--- src/rtl/nav_pkg.sv ---
// Shared opcodes, one-hot selector codes and FSM state encoding for the
// navigation mode sequencer and its datapath selectors.
package nav_pkg;

  localparam logic [2:0] OP_NOP      = 3'd0;
  localparam logic [2:0] OP_ZERO_POS = 3'd1;
  localparam logic [2:0] OP_HALT     = 3'd2;
  localparam logic [2:0] OP_ATTACK   = 3'd3;
  localparam logic [2:0] OP_DEFENSE  = 3'd4;
  localparam logic [2:0] OP_STEALTH  = 3'd5;
  localparam logic [2:0] OP_WARP     = 3'd6;
  localparam logic [2:0] OP_RSVD     = 3'd7;

  localparam logic [3:0] MODE_HALT    = 4'b0001;
  localparam logic [3:0] MODE_ATTACK  = 4'b0010;
  localparam logic [3:0] MODE_DEFENSE = 4'b0100;
  localparam logic [3:0] MODE_STEALTH = 4'b1000;

  localparam logic [3:0] POS_RESET  = 4'b0001;
  localparam logic [3:0] POS_NORMAL = 4'b0010;
  localparam logic [3:0] POS_WARP   = 4'b0100;

  typedef enum logic [2:0] {
    ST_INIT     = 3'd0,
    ST_CRUISE   = 3'd1,
    ST_ZERO     = 3'd2,
    ST_CHARGE   = 3'd3,
    ST_JUMP     = 3'd4,
    ST_COOLDOWN = 3'd5
  } nav_state_e;

  // Position selector is a pure function of the phase; 1000 is unreachable.
  function automatic logic [3:0] pos_for_state(input nav_state_e s);
    case (s)
      ST_INIT, ST_ZERO: return POS_RESET;
      ST_JUMP:          return POS_WARP;
      default:          return POS_NORMAL;
    endcase
  endfunction

endpackage

--- src/rtl/nav_phase_counter.sv ---
// Loadable down-counter timing the warp CHARGE and COOLDOWN phases.
// Saturates at zero; zero flag is decoded from the register.
module nav_phase_counter #(
  parameter int CNT_W = 8
) (
  input  logic             clk,
  input  logic             rst,
  input  logic             load,
  input  logic [CNT_W-1:0] load_val,
  input  logic             dec,
  output logic             cnt_zero
);

  logic [CNT_W-1:0] cnt_d, cnt_q;

  always_comb begin
    cnt_d = cnt_q;
    if (load) begin
      cnt_d = load_val;
    end else if (dec && (cnt_q != '0)) begin
      cnt_d = cnt_q - 1'b1;
    end
  end

  // NOTE: sequential state uses non-blocking assignments so every flop samples
  // pre-edge values regardless of process evaluation order.
  always_ff @(posedge clk or posedge rst) begin
    if (rst) begin
      cnt_q <= '0;
    end else begin
      cnt_q <= cnt_d;
    end
  end

  assign cnt_zero = (cnt_q == '0);

endmodule

--- src/rtl/nav_mode_sequencer.sv ---
// Control FSM driving the one-hot mode/position selectors of the spatial
// position datapath; accepts pilot commands and sequences warps.
module nav_mode_sequencer
  import nav_pkg::*;
#(
  parameter int WARP_CHARGE = 8,
  parameter int WARP_COOL   = 4,
  parameter int CNT_W       = 8
) (
  input  logic       clk,
  input  logic       rst,
  input  logic       cmd_valid,
  input  logic [2:0] cmd_op,
  output logic       cmd_ready,
  input  logic       warp_abort,
  output logic [3:0] mode_selector,
  output logic [3:0] pos_selector,
  output logic       warp_active,
  output logic       cmd_err,
  output logic [2:0] phase
);

  localparam logic [CNT_W-1:0] CHARGE_LOAD = CNT_W'(WARP_CHARGE - 1);
  localparam logic [CNT_W-1:0] COOL_LOAD   = CNT_W'(WARP_COOL - 1);

  nav_state_e       state_d, state_q;
  logic [3:0]       mode_d, mode_q;
  logic [3:0]       pos_d, pos_q;
  logic             cmd_ready_d, cmd_ready_q;
  logic             warp_active_d, warp_active_q;
  logic             cmd_err_d, cmd_err_q;
  logic             cnt_load, cnt_dec, cnt_zero;
  logic [CNT_W-1:0] cnt_load_val;
  logic             accept;

  nav_phase_counter #(.CNT_W(CNT_W)) u_phase_counter (
    .clk      (clk),
    .rst      (rst),
    .load     (cnt_load),
    .load_val (cnt_load_val),
    .dec      (cnt_dec),
    .cnt_zero (cnt_zero)
  );

  assign accept = cmd_valid && cmd_ready_q;

  // NOTE: every signal written here gets a default first, so no path through
  // the case statements can leave a value unassigned and infer a latch.
  always_comb begin
    state_d      = state_q;
    mode_d       = mode_q;
    cmd_err_d    = 1'b0;
    cnt_load     = 1'b0;
    cnt_load_val = CHARGE_LOAD;
    cnt_dec      = 1'b0;

    case (state_q)
      ST_INIT: state_d = ST_CRUISE;
      ST_CRUISE: begin
        if (accept) begin
          case (cmd_op)
            OP_NOP:      ;
            OP_ZERO_POS: state_d = ST_ZERO;
            OP_HALT:     mode_d  = MODE_HALT;
            OP_ATTACK:   mode_d  = MODE_ATTACK;
            OP_DEFENSE:  mode_d  = MODE_DEFENSE;
            OP_STEALTH:  mode_d  = MODE_STEALTH;
            OP_WARP: begin
              if (mode_q == MODE_STEALTH) begin
                cmd_err_d = 1'b1;
              end else begin
                state_d  = ST_CHARGE;
                cnt_load = 1'b1;
              end
            end
            default:     cmd_err_d = 1'b1;
          endcase
        end
      end
      ST_ZERO: state_d = ST_CRUISE;
      ST_CHARGE: begin
        cnt_dec = 1'b1;
        // Abort wins over the count expiring and skips cooldown entirely.
        if (warp_abort) begin
          state_d = ST_CRUISE;
        end else if (cnt_zero) begin
          state_d = ST_JUMP;
        end
      end
      ST_JUMP: begin
        state_d      = ST_COOLDOWN;
        cnt_load     = 1'b1;
        cnt_load_val = COOL_LOAD;
      end
      ST_COOLDOWN: begin
        cnt_dec = 1'b1;
        if (cnt_zero) begin
          state_d = ST_CRUISE;
        end
      end
      default: state_d = ST_INIT;
    endcase

    // Outputs are decoded from the next state so they leave the flops aligned
    // with the phase they describe.
    pos_d         = pos_for_state(state_d);
    cmd_ready_d   = (state_d == ST_CRUISE);
    warp_active_d = (state_d == ST_CHARGE) || (state_d == ST_JUMP);
  end

  always_ff @(posedge clk or posedge rst) begin
    if (rst) begin
      state_q       <= ST_INIT;
      mode_q        <= MODE_HALT;
      pos_q         <= POS_RESET;
      cmd_ready_q   <= 1'b0;
      warp_active_q <= 1'b0;
      cmd_err_q     <= 1'b0;
    end else begin
      state_q       <= state_d;
      mode_q        <= mode_d;
      pos_q         <= pos_d;
      cmd_ready_q   <= cmd_ready_d;
      warp_active_q <= warp_active_d;
      cmd_err_q     <= cmd_err_d;
    end
  end

  assign mode_selector = mode_q;
  assign pos_selector  = pos_q;
  assign cmd_ready     = cmd_ready_q;
  assign warp_active   = warp_active_q;
  assign cmd_err       = cmd_err_q;
  assign phase         = state_q;

endmodule
--- config.mk ---
export PLATFORM = ihp-sg13g2
export DESIGN_NAME = nav_mode_sequencer
export DESIGN_NICKNAME = d
export VERILOG_FILES = /design/src/rtl/nav_pkg.sv /design/src/rtl/nav_phase_counter.sv /design/src/rtl/nav_mode_sequencer.sv
export SDC_FILE = /design/constraint.sdc
export NUM_CORES = 1
export LEC_CHECK = 0
export BUFFER_PORTS_ARGS = -buffer_cell sg13g2_buf_2
export CORE_AREA = 18 18 81 84
export DETAILED_ROUTE_END_ITERATION = 6
export DIE_AREA = 0 0 99 102
export PLACE_DENSITY = 0.73
export SYNTH_ARGS = -nofsm -noshare
export SYNTH_HDL_FRONTEND = slang
export SYNTH_SLANG_ARGS = --single-unit
--- constraint.sdc ---
create_clock -name clk -period 1.5 [get_ports clk]
set_input_delay 0.075 -clock clk [delete_from_list [all_inputs] [get_ports clk]]
set_output_delay 0.075 -clock clk [all_outputs]
set_load 0.01 [all_outputs]
==> results of run 1 <==
==> power breakdown <==
| group | total (mW) | internal (mW) | switching [mW] |
|---|---|---|---|
| Clock | 0.171 | 0.0662 | 0.105 |
| Combinational | 0.465 | 0.204 | 0.261 |
| Sequential | 1.06 | 0.963 | 0.0986 |
==> cells by family after synthesis <==
group / Yosys count / share of synthesized area
xor gates and xnor gates: 1 / 0.00752
DFF: 20 / 0.508
AOI/OAI and AO/OA: 30 / 0.156
and+or+nand+nor: 61 / 0.294
buffers and inverters: 10 / 0.0310
other: 1 / 0.00376
==> synth_stat cells (all sizes together) <==
| cell | count | area [um^2] |
|---|---|---|
| a22oi | 5 | 54.2 |
| nor2b | 5 | 45.4 |
| a21o | 4 | 50.8 |
| xor2 | 1 | 14.5 |
| and3 | 2 | 25.4 |
| nand2 | 12 | 87.1 |
| nand3b | 3 | 38.1 |
| and2 | 2 | 18.1 |
| a21oi | 8 | 72.6 |
| nand4 | 1 | 10.9 |
| nand2b | 2 | 18.1 |
| a221oi | 1 | 14.5 |
| tielo | 1 | 7.26 |
| buf | 3 | 21.8 |
| or3 | 3 | 38.1 |
| o21ai | 12 | 109 |
| and4 | 2 | 29.0 |
| inv | 7 | 38.1 |
| nor2 | 12 | 87.1 |
| or2 | 6 | 58.1 |
| nand3 | 8 | 72.6 |
| dfrbpq | 20 | 980 |
| or4 | 1 | 14.5 |
| nor3 | 2 | 25.4 |
==> flip-flops by register name (all words and copies together) (netlist names) <==
signal / flops
mode_selector: 4
warp_active: 1
phase: 2
cmd_err: 1
pos_selector: 3
cmd_ready: 1
u_phase_counter.cnt_q: 8
==> routing by layer <==
metal,vias up,track usage
Metal1,495,-
Metal2,401,0.130
Metal3,17,0.0695
Metal4,0,0.00235
Metal5,-,0
==> stage by stage <==
| stage | worst slack [ns] | area (um^2) | total power, mW | instances | hold slack [ns] |
|---|---|---|---|---|---|
| finish | 0.236 | 2160 | 1.70 | 148 | 0.0780 |
| global route | 0.0987 | 2160 | 1.80 | 148 | 0.0625 |
| CTS | 0.229 | 2160 | 1.70 | 148 | 0.0730 |
| detailed placement | 0.271 | 2110 | 1.54 | 143 | 0.278 |
| global placement | 0.337 | 2110 | 1.52 | 143 | 0.269 |
| floorplan | 0.422 | 1930 | 1.37 | 123 | 0.154 |
==> layout by cell type (no fill, tap or decap), types with 2 or more instances in the layout <==
cell / n
a21o_1: 4
a21oi_1: 8
a22oi_1: 5
and2_1: 2
and3_1: 2
and4_1: 2
buf_1: 4
buf_2: 24
dfrbpq_1: 20
inv_1: 7
nand2_1: 12
nand2b_1: 2
nand3_1: 8
nand3b_1: 3
nor2_1: 12
nor2b_1: 5
o21ai_1: 12
or2_1: 4
or2_2: 2
or3_1: 3
==> area by class of cell <==
class	count	area, um^2
tie	1	7.26
timing repair buffer	23	201
inverter	7	38.1
clock buffer	5	45.4
sequential	20	980
multi-input combinational	92	884
fill	227	1850
==> final timing paths <==
path,start,end,slack [ns],depth (start not counted)
worst max-delay path,phase[1],u_phase_counter.cnt_q[6],0.24,4
worst min-delay path,cmd_op[1],mode_selector[3],0.08,2
worst max register to register,phase[1],u_phase_counter.cnt_q[6],0.24,4
worst min register to register,u_phase_counter.cnt_q[7],u_phase_counter.cnt_q[7],0.29,2
max in group asynchronous,rst,cmd_err,0.97,4
min in group asynchronous,rst,mode_selector[1],0.16,2
==> out/results.ini, run 1 <==
[run_status]
run_status = completed

[floorplan]
taps = 0
initial_utilization = 0.481
die_area_um2 = 10100
coreArea_um2 = 4010
ioPinCount = 21
die_y_um = 102
die_x_um = 99
core.rowCount = 17

[power_and_ir_drop]
leakage_nw = 125
power.density_nw_per_um2 = 788
irDropWorstVdd_mv = 5.33

[worst_setup_path]
cp.required_ns = 1.57
cp_top_family = simple AND/OR/NAND/NOR gates
worstSetupPathType = register to register
critPathLaunchType = register
end_kind = register
crit_arrival_ns = 1.33
critPathBufInv = 0
crit_path_max_incr_delay_ns = 0.33
crit_chain = xor2_1, nand4_1, or3_1, a21oi_1
slowest_stage = nand4_1
worst-path-max-fanout = 8

[flow_run]
maxCapViolCount = 0

[global_routing]
track_usage = 0.0489
grt_max_degree = 9
grt-ovfl-total = 0
grt_pass1_vias = 911
grt_pass1_wl_mm = 5.46
antenna_found_initial = 0

[sta]
slew_violations = 0
fin_worst_skew_ns = 0.00779
setup_tns_ns = 0
period_share = 0.843
hold_viol = 0
rsz0062_at_grt = false
fanout_violations = 0
slew-limit-headroom = 0.862
finalSetupViolCount = 0
period_minus_slack_ns = 1.26
worstMarginPinSlew_ns = 0.346
fmax_mhz = 791

[placement]
post-dp-hpwl_mm = 2.64
port_buffers = 19
gp_congestion = 0.455

[drt]
wire_per_inst_um = 22.4
routed-via-count = 913
via_per_inst = 6.17
final_antenna_net_count = 0
routed-wl-metal3_mm = 1.38
drtIter0Drc = 81
drtPass1Iterations = 4
dr_wl_metal4_um = 103
wl_metal2_mm = 1.84
highest_layer = Metal4
routed_wl_mm = 3.32
drcViolationCount = 0

[yosys]
synth_area_um2 = 1930
synth_cell_type_count = 26
synth-seq-cells = 20
yosysWarnings = 1
seq_area_frac_synth = 0.508
synthCells = 123
avgSynthCellArea_um2 = 15.7
syn_nets = 130

[clocking]
root_buffer = buf_2
numCtsBuffers = 5
path_clk_slew_ns = 0.06
cts-htree-levels = 2
cts_sinks = 20
ctsHoldBuffers = 0
cts_resized = 0
post-cts-setup-buffers = 0
clkLatencyLatePin_ns = 0.19
cts_tree = built
clockBufferDepth = 2

[cells_and_area]
fin_util = 0.538
fin_nets = 157
syn_to_final_growth_pct = 11.7
antennaDiodeCount = 0
drive_gt1_frac = 0.182

[min_path]
hold_class = input pin to register

Power figures use the tool's default switching activity.
==> run 2, diff against run 1 <==
--- a/config.mk
+++ b/config.mk
@@ -5,11 +5,11 @@
 export SDC_FILE = /design/constraint.sdc
 export NUM_CORES = 1
 export LEC_CHECK = 0
+export ABC_AREA = 1
 export BUFFER_PORTS_ARGS = -buffer_cell sg13g2_buf_2
-export CORE_AREA = 18 18 81 84
+export CORE_UTILIZATION = 49
 export DETAILED_ROUTE_END_ITERATION = 6
-export DIE_AREA = 0 0 99 102
-export PLACE_DENSITY = 0.73
+export PLACE_DENSITY = 0.76
 export SYNTH_ARGS = -nofsm -noshare
 export SYNTH_HDL_FRONTEND = slang
 export SYNTH_SLANG_ARGS = --single-unit
==> constraint.sdc (replaced) <==
create_clock -name clk -period 1.1 [get_ports clk]
set_input_delay 0.055 -clock clk [delete_from_list [all_inputs] [get_ports clk]]
set_output_delay 0.055 -clock clk [all_outputs]
set_load 0.01 [all_outputs]
==> run 2 against run 1 <==
Against the previous run: the flow now finishes with violations (setup timing); first-iteration DRC count fell by 43%; flip-flop and latch count did not move; sequential power rose by 34%; clock power rose by 62%; clock skew rose by 0.0029 ns; critical path depth rose by 4; count of clock-buffer cells in the layout rose by 3; worst hold slack improved by 0.041 ns; wire length rose by 6.8%; area after synthesis fell by 1.0%; die area fell by 6.0%; register-to-register slack got worse by 0.26 ns; critical path type unchanged; critical endpoint is now u_phase_counter.cnt_q[3]; largest power group unchanged; highest routed layer is now Metal5.
==> out/results.ini, run 2 <==
[drt]
drtIter0Drc = 46  ; was 81
via_per_inst = 5.57  ; was 6.17
routed-via-count = 1009  ; was 913
drtPass1Iterations = 4  ; unchanged
wire_per_inst_um = 19.6  ; was 22.4 um
routed_wl_mm = 3.55  ; was 3.32 mm
final_antenna_net_count = 0  ; unchanged
drcViolationCount = 0  ; unchanged

[power_and_ir_drop]
power.density_nw_per_um2 = 1130  ; was 788 nW/um^2
p_clk_frac = 0.104  ; was 0.101
irDropWorstVdd_mv = 9.29  ; was 5.33 mV
intPower_mw = 1.87  ; was 1.23 mW
swShare = 0.296  ; was 0.274
leakage_nw = 98.6  ; was 125 nW
pwr-share-comb = 0.360  ; was 0.274
switchingPower_uw = 784  ; was 465 uW
pwr-share-seq = 0.536  ; was 0.625

[worst_setup_path]
cp.required_ns = 1.18  ; was 1.57 ns
worstSetupPathType = register to register  ; unchanged
critPathBufInv = 1  ; was 0
slowest_stage = dfrbpq_2  ; was nand4_1
worst-path-max-fanout = 8  ; unchanged
critPathLaunchType = register  ; unchanged
end_kind = register  ; unchanged
crit_chain = nor2_2, nand3_1, nor3_2, nand3_1, o21ai_1, buf_2, nand3_1, nand2_1  ; was xor2_1, nand4_1, or3_1, a21oi_1
cp_common_cell = nand3_1
crit_path_max_incr_delay_ns = 0.20  ; was 0.33 ns
crit_arrival_ns = 1.21  ; was 1.33 ns
cp_top_family = simple AND/OR/NAND/NOR gates  ; unchanged

[floorplan]
core.rowCount = 16  ; was 17
die_y_um = 97.4  ; was 102 um
initial_utilization = 0.510  ; was 0.481
coreArea_um2 = 3740  ; was 4010 um^2
die_area_um2 = 9490  ; was 10100 um^2
die_x_um = 97.4  ; was 99 um
taps = 0  ; unchanged
ioPinCount = 21  ; unchanged

[yosys]
netlist.area_leader.share = 0.513  ; was 0.508
synthCells = 136  ; was 123
synth_area_um2 = 1910  ; was 1930 um^2
yosysTopAreaCell = dfrbpq_1  ; unchanged
syn_nets = 143  ; was 130
synth-seq-cells = 20  ; unchanged
synth_top_flop_cell = dfrbpq_1  ; unchanged
avgSynthCellArea_um2 = 14.0  ; was 15.7 um^2
yosysWarnings = 1  ; unchanged
synth_cell_type_count = 22  ; was 26
seq_area_frac_synth = 0.513  ; was 0.508
synth_common_cells = nand2_1, dfrbpq_1, nand3_1  ; was dfrbpq_1, nand2_1, nor2_1, o21ai_1
synth_area_leaders = dfrbpq_1, nand2_1, nand3_1, a21oi_1, inv_1  ; was dfrbpq_1, o21ai_1, nand2_1, nor2_1, a21oi_1
yosysMostFrequentCell = nand2_1  ; was dfrbpq_1

[sta]
post-route-worst-setup-slack_ns = -0.0271  ; was 0.236 ns
finalSetupViolCount = 7  ; was 0
fin_worst_skew_ns = 0.0107  ; was 0.00779 ns
fin_hold_ws_ns = 0.119  ; was 0.0780 ns
hold_viol = 0  ; unchanged
slew_violations = 0  ; unchanged
rsz0062_at_grt = true  ; was false
fmax_mhz = 887  ; was 791 MHz
period_share = 1.02  ; was 0.843
fanout_violations = 0  ; unchanged
slew-limit-headroom = 0.910  ; was 0.862
period_minus_slack_ns = 1.13  ; was 1.26 ns
worstMarginPinSlew_ns = 0.226  ; was 0.346 ns

[placement]
gp_congestion = 0.436  ; was 0.455
port_buffers = 19  ; unchanged
post-dp-hpwl_mm = 2.69  ; was 2.64 mm
dp_slack_ns = -0.0550  ; was 0.271 ns

[cells_and_area]
antennaDiodeCount = 0  ; unchanged
drive_gt1_frac = 0.243  ; was 0.182
mostFrequentLayoutCell = nand2_1  ; was buf_2
final_cell_mix = nand2_1, buf_2, buf_1  ; was buf_2, dfrbpq_1, nor2_1, o21ai_1, nand2_1
fin_nets = 187  ; was 157
syn_to_final_growth_pct = 22.5  ; was 11.7%
nFillCells = 212  ; was 227
top_register = u_phase_counter.cnt_q  ; unchanged
regArea_um2 = 985  ; was 980 um^2
multiInputGateArea_um2 = 804  ; was 884 um^2
largest_reg_flops = 8  ; unchanged

[clocking]
numCtsBuffers = 5  ; unchanged
clockBufferDepth = 2  ; unchanged
path_clk_slew_ns = 0.07  ; was 0.06 ns
root_buffer = buf_2  ; unchanged
clkLatencyLatePin_ns = 0.20  ; was 0.19 ns
cts-htree-levels = 2  ; unchanged
cts_tree = built  ; unchanged
cts_sinks = 20  ; unchanged

[global_routing]
antenna_found_initial = 0  ; unchanged
grt_max_degree = 9  ; unchanged
use_metal3 = 0.0855  ; was 0.0695
grt.busiest_layer = Metal2  ; unchanged
grt_pass1_vias = 1028  ; was 911
use_metal4 = 0  ; was 0.00235
track_usage = 0.0569  ; was 0.0489
grt-ovfl-total = 0  ; unchanged
grt_pass1_wl_mm = 5.82  ; was 5.46 mm
use_metal2 = 0.151  ; was 0.130

[flow_run]
maxCapViolCount = 0  ; unchanged

[min_path]
hold_class = input pin to register  ; unchanged

[run_status]
run_status = finished with violations  ; was completed
failed_checks = setup timing

run 2: cell types whose count changed after synthesis, moves of 3 or more:
cell / previous run / this run
a21o_1: 4 / 1
a22oi_1: 5 / 1
inv_1: 7 / 13
inv_2: 0 / 4
nand2_1: 12 / 44
nand3_1: 8 / 14
nor2_1: 12 / 7
o21ai_1: 12 / 4
or2_1: 4 / 0
or3_1: 3 / 0
run 2: cell type report:
cell class | instances | share of cell area
Sequential cell | 20 | 0.421
Multi-Input combinational cell | 94 | 0.343
Timing Repair Buffer | 41 | 0.160
Inverter | 17 | 0.0434
Clock buffer | 8 | 0.0287
Tie cell | 1 | 0.00310
run 2: routing by layer:
metal | wire length [um] | share of wire | up-vias
Metal4 | 60 | 0.017 | 2
Metal2 | 2050 | 0.58 | 448
Metal5 | 9 | 0.0025 | -
Metal1 | - | - | 535
Metal3 | 1420 | 0.40 | 24
run 2: worst min-delay path, delay by kind of cell:
family,cells,cell delay [ns]
buffers and inverters,1,0.07
and+or+nand+nor,3,0.17
run 2: through the flow:
| step | cells | area [um^2] | TNS [ns] | power [mW] | utilization |
|---|---|---|---|---|---|
| 5_1_grt | 181 | 2340 | -1.31 | 2.86 | 0.625 |
| 2_1_floorplan | 136 | 1910 | -0.762 | 1.98 | - |
| 6_report | 181 | 2340 | -0.0810 | 2.65 | 0.625 |
| 3_3_place_gp | 166 | 2160 | 0 | 2.23 | 0.578 |
| 3_5_place_dp | 166 | 2160 | -0.372 | 2.28 | 0.578 |
| 4_1_cts | 177 | 2270 | -0.00387 | 2.57 | 0.605 |
run 2: power groups by stage:
stage / Combinational, mW / Sequential [mW] / Clock (mW)
2_1_floorplan: 0.545 / 1.44 / 0
3_3_place_gp: 0.796 / 1.43 / 0
3_5_place_dp: 0.833 / 1.44 / 0
4_1_cts: 0.867 / 1.42 / 0.291
5_1_grt: 1.09 / 1.44 / 0.335
6_report: 0.954 / 1.42 / 0.277
run 2: what timing repair did:
item | CTS | global route
pin swaps | 0 | 4
gates cloned | 0 | 0
endpoints found under the setup margin | 8 | 11
gates resized for setup | 2 | 8
setup buffers | 2 | 4
hold endpoints to repair | 1 | 0
hold buffers | 1 | 0
run 2: logic make-up (layout without fill, tap and decap cells):
logic type / Yosys count / in the layout / share of synthesized area
and+or+nand+nor: 79 / 79 / 0.335
buffers and inverters: 21 / 66 / 0.0712
DFF: 20 / 20 / 0.513
AOI/OAI and AO/OA: 14 / 14 / 0.0693
other: 1 / 1 / 0.00380
xor gates and xnor gates: 1 / 1 / 0.00760
run 2: final timing paths:
kind	start	depth (start not counted)	endpoint	slack, ns
worst min-delay path	cmd_op[1]	4	cmd_err	0.12
worst max-delay path	u_phase_counter.cnt_q[0]	8	u_phase_counter.cnt_q[3]	-0.03
worst max register to register	u_phase_counter.cnt_q[0]	8	u_phase_counter.cnt_q[3]	-0.03
max in group asynchronous	rst	3	u_phase_counter.cnt_q[7]	0.64
worst min register to register	phase[1]	1	pos_selector[0]	0.30
min in group asynchronous	rst	2	mode_selector[1]	0.15
==> run 3, diff against run 2 <==
--- a/config.mk
+++ b/config.mk
@@ -7,6 +7,7 @@
 export LEC_CHECK = 0
 export ABC_AREA = 1
 export BUFFER_PORTS_ARGS = -buffer_cell sg13g2_buf_2
+export CORE_MARGIN = 35
 export CORE_UTILIZATION = 49
 export DETAILED_ROUTE_END_ITERATION = 6
 export PLACE_DENSITY = 0.76
==> run 3 against run 2 <==
Against the previous run: the flow still finishes with violations (setup timing); largest power group unchanged; non-clock buffer count down 2; clock skew shrank 0.0042 ns; sequential power hardly changed; cell count down 1.1%; global-route usage fell by 2.6 points; wire length rose by 11%.
==> out/results.ini, run 3 (synthesis gave the netlist of run 2 again) <==
[cells_and_area]
stdcell_area_um2 = 2300  ; was 2340 um^2
mostFrequentLayoutCell = nand2_1  ; unchanged
stdcell_count = 179  ; was 181
drive_gt1_frac = 0.235  ; was 0.243
antennaDiodeCount = 0  ; unchanged
syn_to_final_growth_pct = 20.3  ; was 22.5%
top_register = u_phase_counter.cnt_q  ; unchanged
largest_reg_flops = 8  ; unchanged
nFillCells = 196  ; was 212
fin_nets = 185  ; was 187
final_cell_mix = nand2_1, buf_2, buf_1  ; unchanged

[global_routing]
grt_pass1_wl_mm = 5.94  ; was 5.82 mm
grt_pass1_vias = 945  ; was 1028
grt-ovfl-total = 0  ; unchanged
antenna_found_initial = 0  ; unchanged
grt_max_degree = 9  ; unchanged
track_usage = 0.0306  ; was 0.0569

[drt]
via_per_inst = 5.51  ; was 5.57
drtIter0Drc = 76  ; was 46
routed-via-count = 987  ; was 1009
drtPass1Iterations = 4  ; unchanged
routed_wl_mm = 3.93  ; was 3.55 mm
wire_per_inst_um = 22.0  ; was 19.6 um
drcViolationCount = 0  ; unchanged
final_antenna_net_count = 0  ; unchanged

[run_status]
run_status = finished with violations  ; unchanged
failed_checks = setup timing  ; unchanged

[clocking]
path_clk_slew_ns = 0.06  ; was 0.07 ns
cts_tree = built  ; unchanged
clockBufferDepth = 2  ; unchanged
clkLatencyLatePin_ns = 0.20  ; about the same
numCtsBuffers = 5  ; unchanged
cts-htree-levels = 2  ; unchanged
root_buffer = buf_2  ; unchanged
cts_sinks = 20  ; unchanged

[sta]
setup_tns_ns = -0.231  ; was -0.0810 ns
fmax_mhz = 873  ; was 887 MHz
rsz0062_at_grt = true  ; unchanged
fanout_violations = 0  ; unchanged
period_share = 1.04  ; was 1.02
fin_worst_skew_ns = 0.00649  ; was 0.0107 ns
period_minus_slack_ns = 1.15  ; was 1.13 ns
slew_violations = 0  ; unchanged
hold_viol = 0  ; unchanged
slew-limit-headroom = 0.915  ; was 0.910
worstMarginPinSlew_ns = 0.212  ; was 0.226 ns
post-route-worst-setup-slack_ns = -0.0451  ; was -0.0271 ns
finalSetupViolCount = 7  ; unchanged

[worst_setup_path]
crit_path_max_incr_delay_ns = 0.20  ; about the same
crit_arrival_ns = 1.23  ; was 1.21 ns
cp.required_ns = 1.18  ; about the same
worstSetupPathType = register to register  ; unchanged
end_kind = register  ; unchanged
worst-path-max-fanout = 7  ; was 8
slowest_stage = dfrbpq_2  ; unchanged
cp_top_family = simple AND/OR/NAND/NOR gates  ; unchanged
crit_chain = nor2_2, nand3_1, nor3_2, nand3_1, o21ai_1, buf_2, nand3_1, nand2_1  ; unchanged
cp_common_cell = nand3_1  ; unchanged
critPathLaunchType = register  ; unchanged
critPathBufInv = 1  ; unchanged

[placement]
placedCellCount = 166  ; unchanged
post-dp-hpwl_mm = 3.15  ; was 2.69 mm
gp_congestion = 0.484  ; was 0.436
dp_slack_ns = -0.0387  ; was -0.0550 ns
place_area_um2 = 2160  ; about the same
port_buffers = 19  ; unchanged

[floorplan]
initial_utilization = 0.540  ; was 0.510
coreArea_um2 = 3540  ; was 3740 um^2
ioPinCount = 21  ; unchanged
die_y_um = 132  ; was 97.4 um
die_x_um = 132  ; was 97.4 um
core.rowCount = 15  ; was 16
die_area_um2 = 17500  ; was 9490 um^2
taps = 0  ; unchanged

[power_and_ir_drop]
pwr-share-comb = 0.351  ; was 0.360
switchingPower_uw = 784  ; about the same
irDropWorstVdd_mv = 20.5  ; was 9.29 mV
pwr-share-seq = 0.542  ; was 0.536
intPower_mw = 1.84  ; was 1.87 mW
power.density_nw_per_um2 = 1140  ; was 1130 nW/um^2
power_mw = 2.62  ; was 2.65 mW
swShare = 0.299  ; was 0.296
leakage_nw = 86.5  ; was 98.6 nW
p_clk_frac = 0.107  ; was 0.104

[flow_run]
maxCapViolCount = 0  ; unchanged

[min_path]
hold_class = input pin to register  ; unchanged

==> run 3: cell count changes in the layout (fill, tap and decap cells not counted) <==
cell           change
buf_1              +1
buf_4              -1
buf_8              -1
dlygate4sd3_1      -1
inv_1              +1
inv_2              -2
inv_4              +1
nand2_1            -1
nand2_2            +1
==> run 3: power by group through the flow <==
| stage | combinational [mW] | clock [mW] | sequential [mW] |
|---|---|---|---|
| final | 0.920 | 0.280 | 1.42 |
| after global placement | 0.816 | 0 | 1.43 |
| after CTS | 0.920 | 0.292 | 1.42 |
| after floorplan | 0.545 | 0 | 1.44 |
| after global routing | 1.04 | 0.314 | 1.44 |
| after detailed placement | 0.855 | 0 | 1.44 |
==> run 3: path summary, 6_finish.rpt <==
path | startpoint | end | slack (ns) | depth (start not counted)
min | cmd_op[0] | mode_selector[2] | 0.05 | 2
min in group asynchronous | rst | u_phase_counter.cnt_q[6] | 0.22 | 2
min reg2reg | u_phase_counter.cnt_q[2] | u_phase_counter.cnt_q[2] | 0.31 | 2
max | u_phase_counter.cnt_q[0] | u_phase_counter.cnt_q[0] | -0.05 | 8
max in group asynchronous | rst | u_phase_counter.cnt_q[5] | 0.64 | 3
max reg2reg | u_phase_counter.cnt_q[0] | u_phase_counter.cnt_q[0] | -0.05 | 8
==> run 3: final cells by class <==
| type | instances | area, um^2 | area share |
|---|---|---|---|
| tie cells | 1 | 7.26 | 0.00316 |
| multi-input cells | 94 | 807 | 0.351 |
| inverters | 17 | 103 | 0.0450 |
| clock buffers | 8 | 67.1 | 0.0292 |
| repair buffers | 39 | 328 | 0.143 |
| flip-flops and latches | 20 | 985 | 0.429 |
==> run 3: timing repair <==
item / in CTS / in global routing
setup buffers: 5 / 1
hold buffers: 0 / 0
resized for setup: 3 / 6
pin swaps: 4 / 2
setup endpoints to repair: 8 / 12
==> run 3: stage by stage <==
step	hold slack [ns]	util
global route	0.0331	0.650
finish	0.0491	0.650
CTS	0.0339	0.645
global placement	0.226	0.611
detailed placement	0.252	0.611
floorplan	0.137	-
==> run 3: worst reg2reg max path, stage delays in order, from the launching register on <==
cell	delay, ns
dfrbpq_2	0.20
nor2_2	0.06
nand3_1	0.10
nor3_2	0.11
nand3_1	0.14
o21ai_1	0.12
buf_2	0.17
nand3_1	0.09
nand2_1	0.05
==> run 3: metal layers <==
metal	up-vias	track usage	wire, um
Metal3	33	0.0465	1640
Metal2	423	0.0795	2090
Metal5	-	0	30
Metal1	528	-	-
Metal4	3	0	172
